$ cat src/rtl/digit_setter.sv
// Multi-digit value entry driven by four active-low push keys.
// Each key gets a synchronizer, debounce filter and press detector (with
// optional auto-repeat); the top level edits the working value, moves the
// cursor and commits the value with a fixed-length update strobe.

module digit_setter_key #(
    parameter int DEB_CYCLES   = 4,
    parameter int REPEAT_DELAY = 0,
    parameter int REPEAT_RATE  = 1
) (
    input  logic clk,
    input  logic reset,
    input  logic key_n_i,
    output logic event_o
);
    localparam int  DW      = (DEB_CYCLES > 1) ? $clog2(DEB_CYCLES) : 1;
    localparam int  RMAX    = (REPEAT_DELAY > REPEAT_RATE) ? REPEAT_DELAY : REPEAT_RATE;
    localparam int  RW      = (RMAX > 1) ? $clog2(RMAX) : 1;
    localparam bit  REP_EN  = (REPEAT_DELAY > 0);
    localparam logic [DW-1:0] DEB_LOAD  = DW'(DEB_CYCLES - 1);
    localparam logic [RW-1:0] DLY_LOAD  = RW'(REP_EN ? REPEAT_DELAY - 1 : 0);
    localparam logic [RW-1:0] RATE_LOAD = RW'(REPEAT_RATE - 1);

    logic [1:0]    sync_q, sync_d;
    logic [DW-1:0] deb_cnt_q, deb_cnt_d;
    logic          level_q, level_d;
    logic          prev_q, prev_d;
    logic [1:0]    vld_q, vld_d;
    logic          armed_q, armed_d;
    logic          rep_act_q, rep_act_d;
    logic [RW-1:0] rep_cnt_q, rep_cnt_d;
    logic          event_q, event_d;
    logic          press;
    logic          rep_tc;

    // Debounce, arming, press detection and repeat timing.
    // A key only becomes armed once it has been seen released after reset,
    // so a key held through reset release never produces an event.
    always_comb begin
        sync_d    = {sync_q[0], key_n_i};
        vld_d     = {vld_q[0], 1'b1};
        prev_d    = level_q;
        level_d   = level_q;
        deb_cnt_d = DEB_LOAD;
        if (sync_q[1] != level_q) begin
            if (deb_cnt_q == '0) begin
                level_d = sync_q[1];
            end else begin
                deb_cnt_d = deb_cnt_q - DW'(1);
            end
        end

        armed_d = armed_q | (vld_q[1] & level_q & sync_q[1]);
        press   = armed_q & prev_q & ~level_q;
        rep_tc  = REP_EN & rep_act_q & ~level_q & (rep_cnt_q == '0);

        rep_act_d = rep_act_q & ~level_q;
        rep_cnt_d = rep_cnt_q;
        if (press) begin
            rep_act_d = REP_EN;
            rep_cnt_d = DLY_LOAD;
        end else if (rep_act_q) begin
            if (rep_cnt_q == '0) begin
                rep_cnt_d = RATE_LOAD;
            end else begin
                rep_cnt_d = rep_cnt_q - RW'(1);
            end
        end

        event_d = press | rep_tc;
    end

    // Front-end state register; released level after reset.
    always_ff @(posedge clk or negedge reset) begin
        if (!reset) begin
            sync_q    <= 2'b11;
            deb_cnt_q <= DEB_LOAD;
            level_q   <= 1'b1;
            prev_q    <= 1'b1;
            vld_q     <= 2'b00;
            armed_q   <= 1'b0;
            rep_act_q <= 1'b0;
            rep_cnt_q <= '0;
            event_q   <= 1'b0;
        end else begin
            sync_q    <= sync_d;
            deb_cnt_q <= deb_cnt_d;
            level_q   <= level_d;
            prev_q    <= prev_d;
            vld_q     <= vld_d;
            armed_q   <= armed_d;
            rep_act_q <= rep_act_d;
            rep_cnt_q <= rep_cnt_d;
            event_q   <= event_d;
        end
    end

    assign event_o = event_q;
endmodule

module digit_setter #(
    parameter int DIGITS       = 2,
    parameter int DIGIT_W      = 4,
    parameter int DIGIT_MAX    = 15,
    parameter int CARRY        = 0,
    parameter int DEB_CYCLES   = 4,
    parameter int REPEAT_DELAY = 0,
    parameter int REPEAT_RATE  = 1,
    parameter int UPDATE_LEN   = 8
) (
    input  logic                                          clk,
    input  logic                                          reset,
    input  logic                                          key_up,
    input  logic                                          key_down,
    input  logic                                          key_next,
    input  logic                                          key_commit,
    output logic [DIGITS*DIGIT_W-1:0]                     edit,
    output logic [DIGITS*DIGIT_W-1:0]                     data,
    output logic [((DIGITS > 1) ? $clog2(DIGITS) : 1)-1:0] cursor,
    output logic                                          update
);
    localparam int W  = DIGITS * DIGIT_W;
    localparam int CW = (DIGITS > 1) ? $clog2(DIGITS) : 1;
    localparam int UW = (UPDATE_LEN > 1) ? $clog2(UPDATE_LEN) : 1;
    localparam bit RIPPLE = (CARRY != 0);
    localparam logic [DIGIT_W-1:0] DMAX     = DIGIT_W'(DIGIT_MAX);
    localparam logic [CW-1:0]      CUR_LAST = CW'(DIGITS - 1);
    localparam logic [UW-1:0]      UPD_LAST = UW'(UPDATE_LEN - 1);

    logic          ev_up, ev_dn, ev_nx, ev_cm;
    logic          do_up, do_dn;
    logic [W-1:0]  edit_q, edit_d;
    logic [W-1:0]  data_q, data_d;
    logic [CW-1:0] cursor_q, cursor_d;
    logic          upd_q, upd_d;
    logic [UW-1:0] upd_cnt_q, upd_cnt_d;
    logic [DIGIT_W-1:0] dig;
    logic          cry;

    digit_setter_key #(.DEB_CYCLES(DEB_CYCLES), .REPEAT_DELAY(REPEAT_DELAY),
                       .REPEAT_RATE(REPEAT_RATE))
        u_key_up (.clk(clk), .reset(reset), .key_n_i(key_up), .event_o(ev_up));

    digit_setter_key #(.DEB_CYCLES(DEB_CYCLES), .REPEAT_DELAY(REPEAT_DELAY),
                       .REPEAT_RATE(REPEAT_RATE))
        u_key_down (.clk(clk), .reset(reset), .key_n_i(key_down), .event_o(ev_dn));

    digit_setter_key #(.DEB_CYCLES(DEB_CYCLES), .REPEAT_DELAY(0), .REPEAT_RATE(1))
        u_key_next (.clk(clk), .reset(reset), .key_n_i(key_next), .event_o(ev_nx));

    digit_setter_key #(.DEB_CYCLES(DEB_CYCLES), .REPEAT_DELAY(0), .REPEAT_RATE(1))
        u_key_commit (.clk(clk), .reset(reset), .key_n_i(key_commit), .event_o(ev_cm));

    // Simultaneous up and down cancel each other.
    assign do_up = ev_up & ~ev_dn;
    assign do_dn = ev_dn & ~ev_up;

    // Digit edit: start at the cursor digit and ripple the wrap upwards when
    // carry is enabled; a wrap out of the top digit is dropped.
    always_comb begin
        edit_d = edit_q;
        cry    = 1'b0;
        dig    = '0;
        for (int k = 0; k < DIGITS; k++) begin
            dig = edit_q[k*DIGIT_W +: DIGIT_W];
            if (CW'(k) == cursor_q) begin
                cry = do_up | do_dn;
            end
            if (cry) begin
                if (do_up) begin
                    if (dig == DMAX) begin
                        dig = '0;
                    end else begin
                        dig = dig + DIGIT_W'(1);
                        cry = 1'b0;
                    end
                end else begin
                    if (dig == '0) begin
                        dig = DMAX;
                    end else begin
                        dig = dig - DIGIT_W'(1);
                        cry = 1'b0;
                    end
                end
                if (!RIPPLE) begin
                    cry = 1'b0;
                end
            end
            edit_d[k*DIGIT_W +: DIGIT_W] = dig;
        end
    end

    // Cursor advance, commit capture and update strobe timing.
    always_comb begin
        cursor_d  = cursor_q;
        data_d    = data_q;
        upd_d     = upd_q;
        upd_cnt_d = upd_cnt_q;
        if (ev_nx) begin
            cursor_d = (cursor_q == CUR_LAST) ? '0 : cursor_q + CW'(1);
        end
        if (ev_cm) begin
            data_d    = edit_q;
            upd_d     = 1'b1;
            upd_cnt_d = '0;
        end else if (upd_q) begin
            if (upd_cnt_q == UPD_LAST) begin
                upd_d = 1'b0;
            end else begin
                upd_cnt_d = upd_cnt_q + UW'(1);
            end
        end
    end

    // Value, cursor and strobe registers.
    always_ff @(posedge clk or negedge reset) begin
        if (!reset) begin
            edit_q    <= '0;
            data_q    <= '0;
            cursor_q  <= '0;
            upd_q     <= 1'b0;
            upd_cnt_q <= '0;
        end else begin
            edit_q    <= edit_d;
            data_q    <= data_d;
            cursor_q  <= cursor_d;
            upd_q     <= upd_d;
            upd_cnt_q <= upd_cnt_d;
        end
    end

    assign edit   = edit_q;
    assign data   = data_q;
    assign cursor = cursor_q;
    assign update = upd_q;
endmodule
$ cat config.mk
export PLATFORM = ihp-sg13g2
export DESIGN_NAME = digit_setter
export DESIGN_NICKNAME = d
export VERILOG_FILES = /design/src/rtl/digit_setter.sv
export SDC_FILE = /design/constraint.sdc
export NUM_CORES = 1
export LEC_CHECK = 0
export BUFFER_PORTS_ARGS = -buffer_cell sg13g2_buf_2
export CAP_MARGIN = 20
export CELL_PAD_IN_SITES_DETAIL_PLACEMENT = 1
export CELL_PAD_IN_SITES_GLOBAL_PLACEMENT = 1
export CORE_AREA = 20 20 113 116
export CTS_CLUSTER_SIZE = 4
export DETAILED_ROUTE_END_ITERATION = 8
export DIE_AREA = 0 0 133 136
export GPL_ROUTABILITY_DRIVEN = 0
export HOLD_SLACK_MARGIN = 0.15
export PLACE_DENSITY_LB_ADDON = 0.1
export SYNTH_ARGS = -nofsm -noshare
export SYNTH_HDL_FRONTEND = slang
export SYNTH_SLANG_ARGS = --single-unit
$ cat constraint.sdc
create_clock -name clk -period 1.72 [get_ports clk]
set_clock_uncertainty 0.1 [all_clocks]
set_input_delay 0 -clock clk [delete_from_list [all_inputs] [get_ports clk]]
set_output_delay 0 -clock clk [all_outputs]
set_load 0.01 [all_outputs]
==> reports/qor.csv, run 1 <==
stage,metric,value,unit
placed_design,dpl hpwl,3568,um
layout,area delta synth->final,18.28,%
global_routing,pin count of the biggest net entering global routing,9,
timing,crit path time final,1000,ps
clock_tree,setup bufs post-CTS,0,
pwr,Peak VDD IR,3567,uV
drt,First DRT Iteration DRCs,43,
drt,vias,1168,
clock_tree,CTS tree,built,
pwr,Pwr per Cell Area,876.7,nW/um^2
synth,Avg Inst Size Synth,24.42,sq um
floorplan,Initial Util,44.75,%
drt,post-DR wirelength/cell,23.33,um
global_routing,total gr overflow,0,
drt,# DRC,0,
setup_path,R2R Setup Slk,720,ps
flow_run,Max-Cap Viols,0,
synth,Post-Synthesis Cells,154,
timing,unrepaired setup endpoints after global routing,no,
floorplan,tap cell count,0,
timing,Final Setup Violations,0,
timing,max-fanout violation count,0,
setup_path,worst-path maximum fanout,8,
clock_tree,PostCTS Resize Cnt,0,
timing,fmax,999.8,MHz
synth,top cell type's share of synthesized area,71.64,%
setup_path,"Data arrival, critical path",1010,ps
layout,share of cells above drive strength 1,17.37,%
synth,area of the mapped netlist,3761,sq um
drt,Initial DRT Pass Iterations,3,
pwr,total power,3900,uW
synth,Synth Flop Type,dfrbpq_1,
setup_path,worst path cell trace,nor2b_2 -> a22oi_1 -> nor3_2 -> xor2_1,
clock_tree,worst skew pair latency,230,ps
drt,number of nets with antenna violations after routing,0,
timing,period utilization,58.15,%
clock_tree,cts bufs inserted,9,
clock_tree,clk slew on worst S/H paths,50,ps
floorplan,die area,18090,sq um
setup_path,crit-path leading delay family,simple AND/OR/NAND/NOR gates,
timing,final hold vios,0,
floorplan,row cnt,24,
synth,Area contributors post-synth,"dfrbpq_1 72%, mux2_1 5.8%, xnor2_1 4.2%",
timing,Worst Tran Pin Value,219.9,ps
synth,most numerous cell in the Yosys netlist,dfrbpq_1,
floorplan,core area,8404,sq um
global_routing,initial antenna violation count,0,
drt,Total Wirelength,4970,um
setup_path,WP buf/inv,0,
setup_path,Crit. End Element,register,
setup_path,crit start category,register,
setup_path,Setup CP Type,reg -> reg,
global_routing,vias in the first global route,1292,
timing,setup total negative slack,0,ps
clock_tree,H-tree depth,3,
timing,Slew Limit Headroom,91.23,%
layout,# diodes,0,
placed_design,I/O Buffers,23,
hold_path,hold crit path type,reg -> reg,
pwr,Lkg Pwr,0.2584,uW
synth,"Seq/Total Area, Yosys",71.64,%
setup_path,CP max stage cell,dfrbpq_1,
synth,#FFs+latches synth,55,
clock_tree,clock sink total,55,
synth,Synth top cells by count,"55 x dfrbpq_1, 17 x nor2_1, 12 x mux2_1",
timing,"Slew Viols, Final",0,
setup_path,Critical Path Max Stage Delay,200,ps
synth,post-synth net total,160,
global_routing,GRT Total Usage,4.242,%
clock_tree,Root Buffer,buf_4,
clock_tree,buffer depth of the longest clock path,2,
setup_path,CP required,1730,ps
layout,Layout Nets,220,
synth,"area leader, netlist",dfrbpq_1,
placed_design,dpl ws,732.3,ps
outcome,status,completed,
global_routing,first-pass GRT wire length,8186,um
floorplan,Top Ports,24,
floorplan,overall die height,136,um
synth,Unique masters post-synth,21,
timing,final worst slack,719.8,ps
floorplan,Die Width,133,um
drt,Via density,5.484,
synth,Ys Warns,1,
path summary, 6_finish.rpt:
path | from | endpoint | depth (start not counted)
min in group asynchronous | reset | u_key_next.deb_cnt_q[0] | 2
max in group asynchronous | reset | data[6] | 4
hold reg to reg | u_key_next.event_o | cursor | 1
setup reg to reg | u_key_up.event_o | edit[3] | 4
setup / recovery | u_key_up.event_o | edit[3] | 4
hold / removal | u_key_next.event_o | cursor | 1
repair_timing:
item                                    4_1_cts  5_1_grt
endpoints found under the hold margin        25        0
hold buffers                                 17        0
endpoints found under the setup margin        0        0
placed cells by master, fill, tap and decap left out:
| cell type | synthesis | layout |
|---|---|---|
| o21ai_1 | 2 | 2 |
| mux2_2 | 1 | 1 |
| nor2_1 | 17 | 17 |
| nor3_1 | 7 | 7 |
| buf_4 | 0 | 9 |
| nand3_1 | 2 | 2 |
| dfrbpq_1 | 55 | 55 |
| inv_1 | 8 | 9 |
| nor2b_2 | 2 | 2 |
| buf_2 | 0 | 23 |
| a21oi_1 | 4 | 4 |
| buf_1 | 1 | 10 |
| a21o_1 | 1 | 1 |
| xor2_1 | 8 | 8 |
| or2_1 | 4 | 4 |
| nand2_1 | 11 | 11 |
| and2_1 | 2 | 2 |
| xnor2_1 | 11 | 11 |
| a22oi_1 | 2 | 2 |
| nor3_2 | 2 | 2 |
| nand2b_1 | 1 | 1 |
| tiehi | 1 | 1 |
| dlygate4sd3_1 | 0 | 17 |
| mux2_1 | 12 | 12 |
final cells by class:
cell class                      count  area (sq um)
Sequential cell                    55          2694
Clock buffer                        9         130.6
Clock inverter                      1         5.443
Tie cell                            1         7.258
Inverter                            8         43.55
Fill cell                         510          3955
Multi-Input combinational cell     89          1009
Timing Repair Buffer               50         558.8
layer usage:
metal	vias to the layer above	part of all wire, %	track usage [%]	wire length (um)
Metal5	-	0	0	0
Metal1	669	-	-	-
Metal4	0	0.040	0	2
Metal3	2	42	6.304	2072
Metal2	497	58	11.39	2896
power by group:
| part | total (uW) | switching [uW] | internal, uW |
|---|---|---|---|
| Sequential | 2620 | 255 | 2370 |
| Combinational | 840 | 340 | 500 |
| Clock | 440 | 245 | 195 |
| Total | 3900 | 840 | 3060 |
through the flow:
step	area [sq um]	std cells	hold WS, ps	utilization (%)
2_1_floorplan	3761	154	-49.16	-
3_3_place_gp	4035	186	10.42	48.01
3_5_place_dp	4035	186	10.73	48.01
4_1_cts	4449	213	158.5	52.94
5_1_grt	4449	213	165.7	52.94
6_report	4449	213	156.6	52.94
cell families (layout without fill, tap and decap cells):
logic type,after synthesis,count (layout),synth area share (%)
other,1,1,0.1930
flip-flops,55,55,71.64
AND/OR/NAND/NOR,48,48,10.81
AO/OA/AOI/OAI,9,9,2.362
XOR/XNOR,19,19,7.333
buffers and inverters,9,68,1.351
multiplexers,13,13,6.319
state kept, by name, indices dropped and copies added, names as in the netlist, 2 cells and up:
signal and cells:
u_key_up.deb_cnt_q 2, u_key_next.sync_q 2, u_key_up.sync_q 2, u_key_down.deb_cnt_q 2, upd_cnt_q 3, data 8, u_key_next.deb_cnt_q 2, u_key_commit.vld_q 2
edit 8, u_key_commit.deb_cnt_q 2, u_key_down.sync_q 2, u_key_commit.sync_q 2
worst register-to-register path, stage by stage, from the launching register on:
cell      delay [ps]
dfrbpq_1         200
nor2b_2          200
a22oi_1          150
nor3_2           120
xor2_1           110
No activity file was read; power rests on OpenSTA's default activity.
==> run 2: changes to the inputs <==
--- a/config.mk
+++ b/config.mk
@@ -9,10 +9,10 @@
 export CAP_MARGIN = 20
 export CELL_PAD_IN_SITES_DETAIL_PLACEMENT = 1
 export CELL_PAD_IN_SITES_GLOBAL_PLACEMENT = 1
-export CORE_AREA = 20 20 113 116
+export CORE_AREA = 20 20 115 118
 export CTS_CLUSTER_SIZE = 4
 export DETAILED_ROUTE_END_ITERATION = 8
-export DIE_AREA = 0 0 133 136
+export DIE_AREA = 0 0 135 138
 export GPL_ROUTABILITY_DRIVEN = 0
 export HOLD_SLACK_MARGIN = 0.15
 export PLACE_DENSITY_LB_ADDON = 0.1
==> constraint.sdc (replaced) <==
create_clock -name clk -period 0.9 [get_ports clk]
set_clock_uncertainty 0.1 [all_clocks]
set_input_delay 0 -clock clk [delete_from_list [all_inputs] [get_ports clk]]
set_output_delay 0 -clock clk [all_outputs]
set_load 0.01 [all_outputs]
==> reports/qor.csv, run 2 (same netlist as run 1, synthesis figures left out) <==
stage,metric,value,unit
outcome,status,"finished, violations left",
outcome,failing checks,setup timing,
floorplan,tap cell count,0,
placed_design,dpl ws,-52.85,ps
setup_path,worst-path maximum fanout,8,
clock_tree,H-tree depth,3,
timing,Worst Tran Pin Value,209.8,ps
clock_tree,buffer depth of the longest clock path,2,
setup_path,Setup CP Type,reg -> reg,
clock_tree,worst skew pair latency,230,ps
setup_path,worst path cell trace,nor2b_2 -> a22oi_1 -> nor2_1 -> xor2_1,
timing,final hold vios,0,
drt,number of nets with antenna violations after routing,0,
drt,# DRC,0,
global_routing,total gr overflow,0,
clock_tree,cts bufs inserted,9,
setup_path,Critical Path Max Stage Delay,190,ps
pwr,Pwr per Cell Area,1675,nW/um^2
drt,First DRT Iteration DRCs,36,
drt,Via density,5.576,
layout,area delta synth->final,22.53,%
clock_tree,clock sink total,55,
timing,final worst slack,-78.77,ps
drt,post-DR wirelength/cell,24.42,um
global_routing,vias in the first global route,1390,
global_routing,first-pass GRT wire length,8856,um
timing,Slew Limit Headroom,91.63,%
setup_path,CP required,900,ps
floorplan,Initial Util,42.09,%
drt,Total Wirelength,5470,um
setup_path,Crit. End Element,register,
placed_design,dpl hpwl,3895,um
layout,"leading cell type in the layout, fill and taps excluded",dfrbpq_1,
timing,"Slew Viols, Final",0,
global_routing,initial antenna violation count,0,
global_routing,GRT Total Usage,4.266,%
clock_tree,Root Buffer,buf_4,
clock_tree,clk slew on worst S/H paths,50,ps
layout,Final Non-Filler Cells,224,
floorplan,die area,18630,sq um
floorplan,overall die height,138,um
flow_run,Max-Cap Viols,0,
setup_path,CP max stage cell,dfrbpq_1,
setup_path,crit-path leading delay family,simple AND/OR/NAND/NOR gates,
floorplan,Die Width,135,um
pwr,Lkg Pwr,0.2829,uW
layout,fill count,557,
hold_path,hold crit path type,reg -> reg,
clock_tree,CTS tree,built,
floorplan,core area,8936,sq um
global_routing,pin count of the biggest net entering global routing,9,
timing,crit path time final,978.8,ps
layout,most frequent cells in the layout,"54 x dfrbpq_1, 27 x buf_2, 18 x dlygate4sd3_1",
setup_path,WP buf/inv,0,
drt,vias,1249,
timing,Final Setup Violations,6,
timing,fmax,1022,MHz
timing,max-fanout violation count,0,
timing,period utilization,108.8,%
layout,# diodes,0,
placed_design,Post-Place Cells,194,
setup_path,"Data arrival, critical path",980,ps
layout,Layout Nets,231,
floorplan,Top Ports,24,
pwr,Peak VDD IR,13980,uV
placed_design,I/O Buffers,23,
timing,unrepaired setup endpoints after global routing,yes,
drt,Initial DRT Pass Iterations,4,
layout,share of cells above drive strength 1,21.43,%
floorplan,row cnt,25,
setup_path,crit start category,register,
## run 2: worst register-to-register path: stages (launching register included)
cell	delay [ps]
dfrbpq_1	190
nor2b_2	190
a22oi_1	150
nor2_1	100
xor2_1	120
## run 2: path summary, 6_finish.rpt
path	start	to	slack [ps]	cells past startpoint
setup / recovery	u_key_up.event_o	edit[2]	-80	4
hold / removal	u_key_up.level_q	u_key_up.prev_q	150	0
setup reg to reg	u_key_up.event_o	edit[2]	-80	4
hold reg to reg	u_key_up.level_q	u_key_up.prev_q	150	0
max in group asynchronous	reset	edit[0]	130	4
min in group asynchronous	reset	u_key_next.sync_q[0]	280	2
## run 2: power by group
| group | switching [uW] | internal (uW) | total, uW |
|---|---|---|---|
| combinational | 756 | 1080 | 1840 |
| sequential | 487 | 4520 | 5010 |
| clock | 499 | 373 | 871 |
| total | 1740 | 5980 | 7720 |
## run 2: what timing repair did
action,4_1_cts,5_1_grt
cloned,0,0
setup endpoints to repair,6,8
gates resized for setup,1,4
pin swaps,2,2
setup buffers,1,1
hold buffers,18,0
hold endpoints to repair,40,0
## run 2: stage by stage
stage	hold slack (ps)	instance area, sq um	setup TNS (ps)	power [uW]	utilization, %
6_report	153.8	4609	-323.5	7721	51.57
5_1_grt	167.1	4609	-610.5	8095	51.57
4_1_cts	159.9	4589	-283.8	7774	51.35
3_5_place_dp	10.28	4148	-209.0	6735	46.42
3_3_place_gp	9.830	4148	-4.832	6615	46.42
2_1_floorplan	-49.16	3761	0	5959	-
## run 2: layer usage
layer | track usage (%) | wire [um]
Metal5 | 0 | 0
Metal2 | 11.50 | 3263
Metal4 | 0 | 32
Metal3 | 6.145 | 2174
## run 2: layout make-up
class | count | area (sq um) | share of cell area (%)
Sequential cell | 55 | 2696 | 58.50
Multi-Input combinational cell | 89 | 1022 | 22.17
Timing Repair Buffer | 61 | 704.0 | 15.28
Clock buffer | 9 | 130.6 | 2.835
Inverter | 8 | 43.55 | 0.9449
Tie cell | 1 | 7.258 | 0.1575
Clock inverter | 1 | 5.443 | 0.1181
==> run 3: changes to the inputs <==
--- a/config.mk
+++ b/config.mk
@@ -5,14 +5,14 @@
 export SDC_FILE = /design/constraint.sdc
 export NUM_CORES = 1
 export LEC_CHECK = 0
-export BUFFER_PORTS_ARGS = -buffer_cell sg13g2_buf_2
 export CAP_MARGIN = 20
-export CELL_PAD_IN_SITES_DETAIL_PLACEMENT = 1
+export CELL_PAD_IN_SITES_DETAIL_PLACEMENT = 0
 export CELL_PAD_IN_SITES_GLOBAL_PLACEMENT = 1
-export CORE_AREA = 20 20 115 118
+export CORE_AREA = 20 20 113 116
 export CTS_CLUSTER_SIZE = 4
 export DETAILED_ROUTE_END_ITERATION = 8
-export DIE_AREA = 0 0 135 138
+export DIE_AREA = 0 0 133 136
+export DONT_BUFFER_PORTS = 1
 export GPL_ROUTABILITY_DRIVEN = 0
 export HOLD_SLACK_MARGIN = 0.15
 export PLACE_DENSITY_LB_ADDON = 0.1
==> reports/qor.csv, run 3 (same netlist as run 1, synthesis figures left out) <==
stage,metric,value,unit
outcome,status,"finished, violations left",
outcome,failing checks,"hold timing, setup timing",
clock_tree,cts bufs inserted,9,
pwr,Pwr per Cell Area,1716,nW/um^2
timing,crit path time final,922.5,ps
layout,Layout Nets,201,
layout,share of cells above drive strength 1,10.31,%
global_routing,GRT Total Usage,3.968,%
layout,post-route cell area,4302,sq um
drt,number of nets with antenna violations after routing,0,
drt,Metal4 Wirelength,57,um
drt,# DRC,0,
layout,fill count,446,
layout,most frequent cells in the layout,"54 x dfrbpq_1, 17 x nor2_1, 17 x dlygate4sd3_1",
clock_tree,CTS tree,built,
drt,Initial DRT Pass Iterations,4,
floorplan,row cnt,24,
timing,Worst Tran Pin Value,139.7,ps
floorplan,core area,8404,sq um
global_routing,first-pass GRT wire length,7581,um
placed_design,dpl hpwl,2911,um
setup_path,Crit. End Element,register,
clock_tree,Root Buffer,buf_4,
setup_path,Setup CP Type,reg -> reg,
clock_tree,H-tree depth,3,
timing,unrepaired setup endpoints after global routing,yes,
drt,Metal3 WL,2081,um
setup_path,Critical Path Max Stage Delay,180,ps
timing,"Slew Viols, Final",0,
layout,area delta synth->final,14.38,%
floorplan,Die Width,133,um
layout,# diodes,0,
drt,Metal2 Routed Length,2399,um
timing,max-fanout violation count,0,
placed_design,placed inst area,3843,sq um
flow_run,Max-Cap Viols,0,
placed_design,I/O Buffers,0,
timing,final hold vios,55,
drt,Via density,5.845,
timing,setup total negative slack,-61.68,ps
pwr,Peak VDD IR,13290,uV
setup_path,crit start category,register,
setup_path,CP required,920,ps
timing,period utilization,102.5,%
drt,post-DR wirelength/cell,23.39,um
global_routing,initial antenna violation count,0,
global_routing,vias in the first global route,1239,
floorplan,die area,18090,sq um
floorplan,Top Ports,24,
clock_tree,buffer depth of the longest clock path,2,
floorplan,tap cell count,0,
drt,Total Wirelength,4538,um
global_routing,total gr overflow,0,
timing,Slew Limit Headroom,94.43,%
setup_path,CP max stage cell,dfrbpq_1,
timing,Hold WS,-234.9,ps
drt,First DRT Iteration DRCs,83,
global_routing,pin count of the biggest net entering global routing,56,
setup_path,"Data arrival, critical path",940,ps
layout,"leading cell type in the layout, fill and taps excluded",dfrbpq_1,
timing,Final Setup Violations,5,
timing,final worst slack,-22.48,ps
setup_path,worst-path maximum fanout,6,
timing,fmax,1084,MHz
drt,vias,1134,
pwr,Lkg Pwr,0.2845,uW
floorplan,overall die height,136,um
placed_design,dpl ws,-38.81,ps
layout,Final Util,51.19,%
clock_tree,CTS Hold Buffers Added,17,
setup_path,worst path cell trace,nor2b_2 -> buf_1 -> mux2_2 -> nand2_2 -> xnor2_1,
clock_tree,clk slew on worst S/H paths,50,ps
clock_tree,clock sink total,55,
clock_tree,worst skew pair latency,230,ps
floorplan,Initial Util,44.75,%
hold_path,hold crit path type,in -> async,
-- run 3: cell count changes in the layout (fill, tap and decap cells not counted), sizes merged --
cell         previous run  this run
buf                    52        23
dlygate4sd3            18        17
-- run 3: cell type report --
class                      instances  area (sq um)  area share (%)
clock inverter                     1         5.443          0.1265
tie                                1         7.258          0.1687
inverter                           8         43.55           1.012
sequential                        55          2696           62.67
timing repair buffer              31         397.4           9.237
clock buffer                       9         130.6           3.037
multi-input combinational         89          1022           23.75
-- run 3: stage by stage --
| step | total power [uW] | instances |
|---|---|---|
| final | 7382 | 194 |
| after detailed placement | 6393 | 163 |
| after floorplan | 5959 | 154 |
| after global placement | 6339 | 163 |
| after global routing | 7747 | 194 |
| after CTS | 7447 | 193 |
-- run 3: worst paths after layout --
| check | slack, ps | startpoint | cells after the start | to |
|---|---|---|---|---|
| setup reg to reg | -20 | u_key_up.event_o | 5 | edit[5] |
| setup / recovery | -20 | u_key_up.event_o | 5 | edit[5] |
| max in group asynchronous | 900 | reset | 0 | u_key_down.sync_q[1] |
| hold / removal | -230 | reset | 0 | u_key_commit.vld_q[0] |
| min in group clk | 160 | u_key_next.event_o | 1 | cursor |
| hold reg to reg | 160 | u_key_next.event_o | 1 | cursor |
-- run 3: where the power goes --
part	switching [uW]	internal (uW)
Combinational	580	907
Sequential	495	4530
Clock	502	372
-- run 3: what timing repair did --
item	in CTS	in global routing
endpoints found under the hold margin	68	55
resized for setup	2	3
setup buffers	3	1
pin swaps	3	3
setup endpoints to repair	6	9
-- run 3: metal layers --
layer   global-route usage (%)  share of wire [%]  vias up
Metal4                       0                1.3        0
Metal1                       -                  -      627
Metal3                   6.481                 46        6
Metal2                   9.854                 53      501
Metal5                       0                  0        -
-- run 3: critical path: cells and delay by family, from the launching register on --
family / cells / cell delay [ps]
simple gates: 2 / 210
flops: 1 / 180
buf+inv: 1 / 110
xor+xnor: 1 / 90
mux: 1 / 110
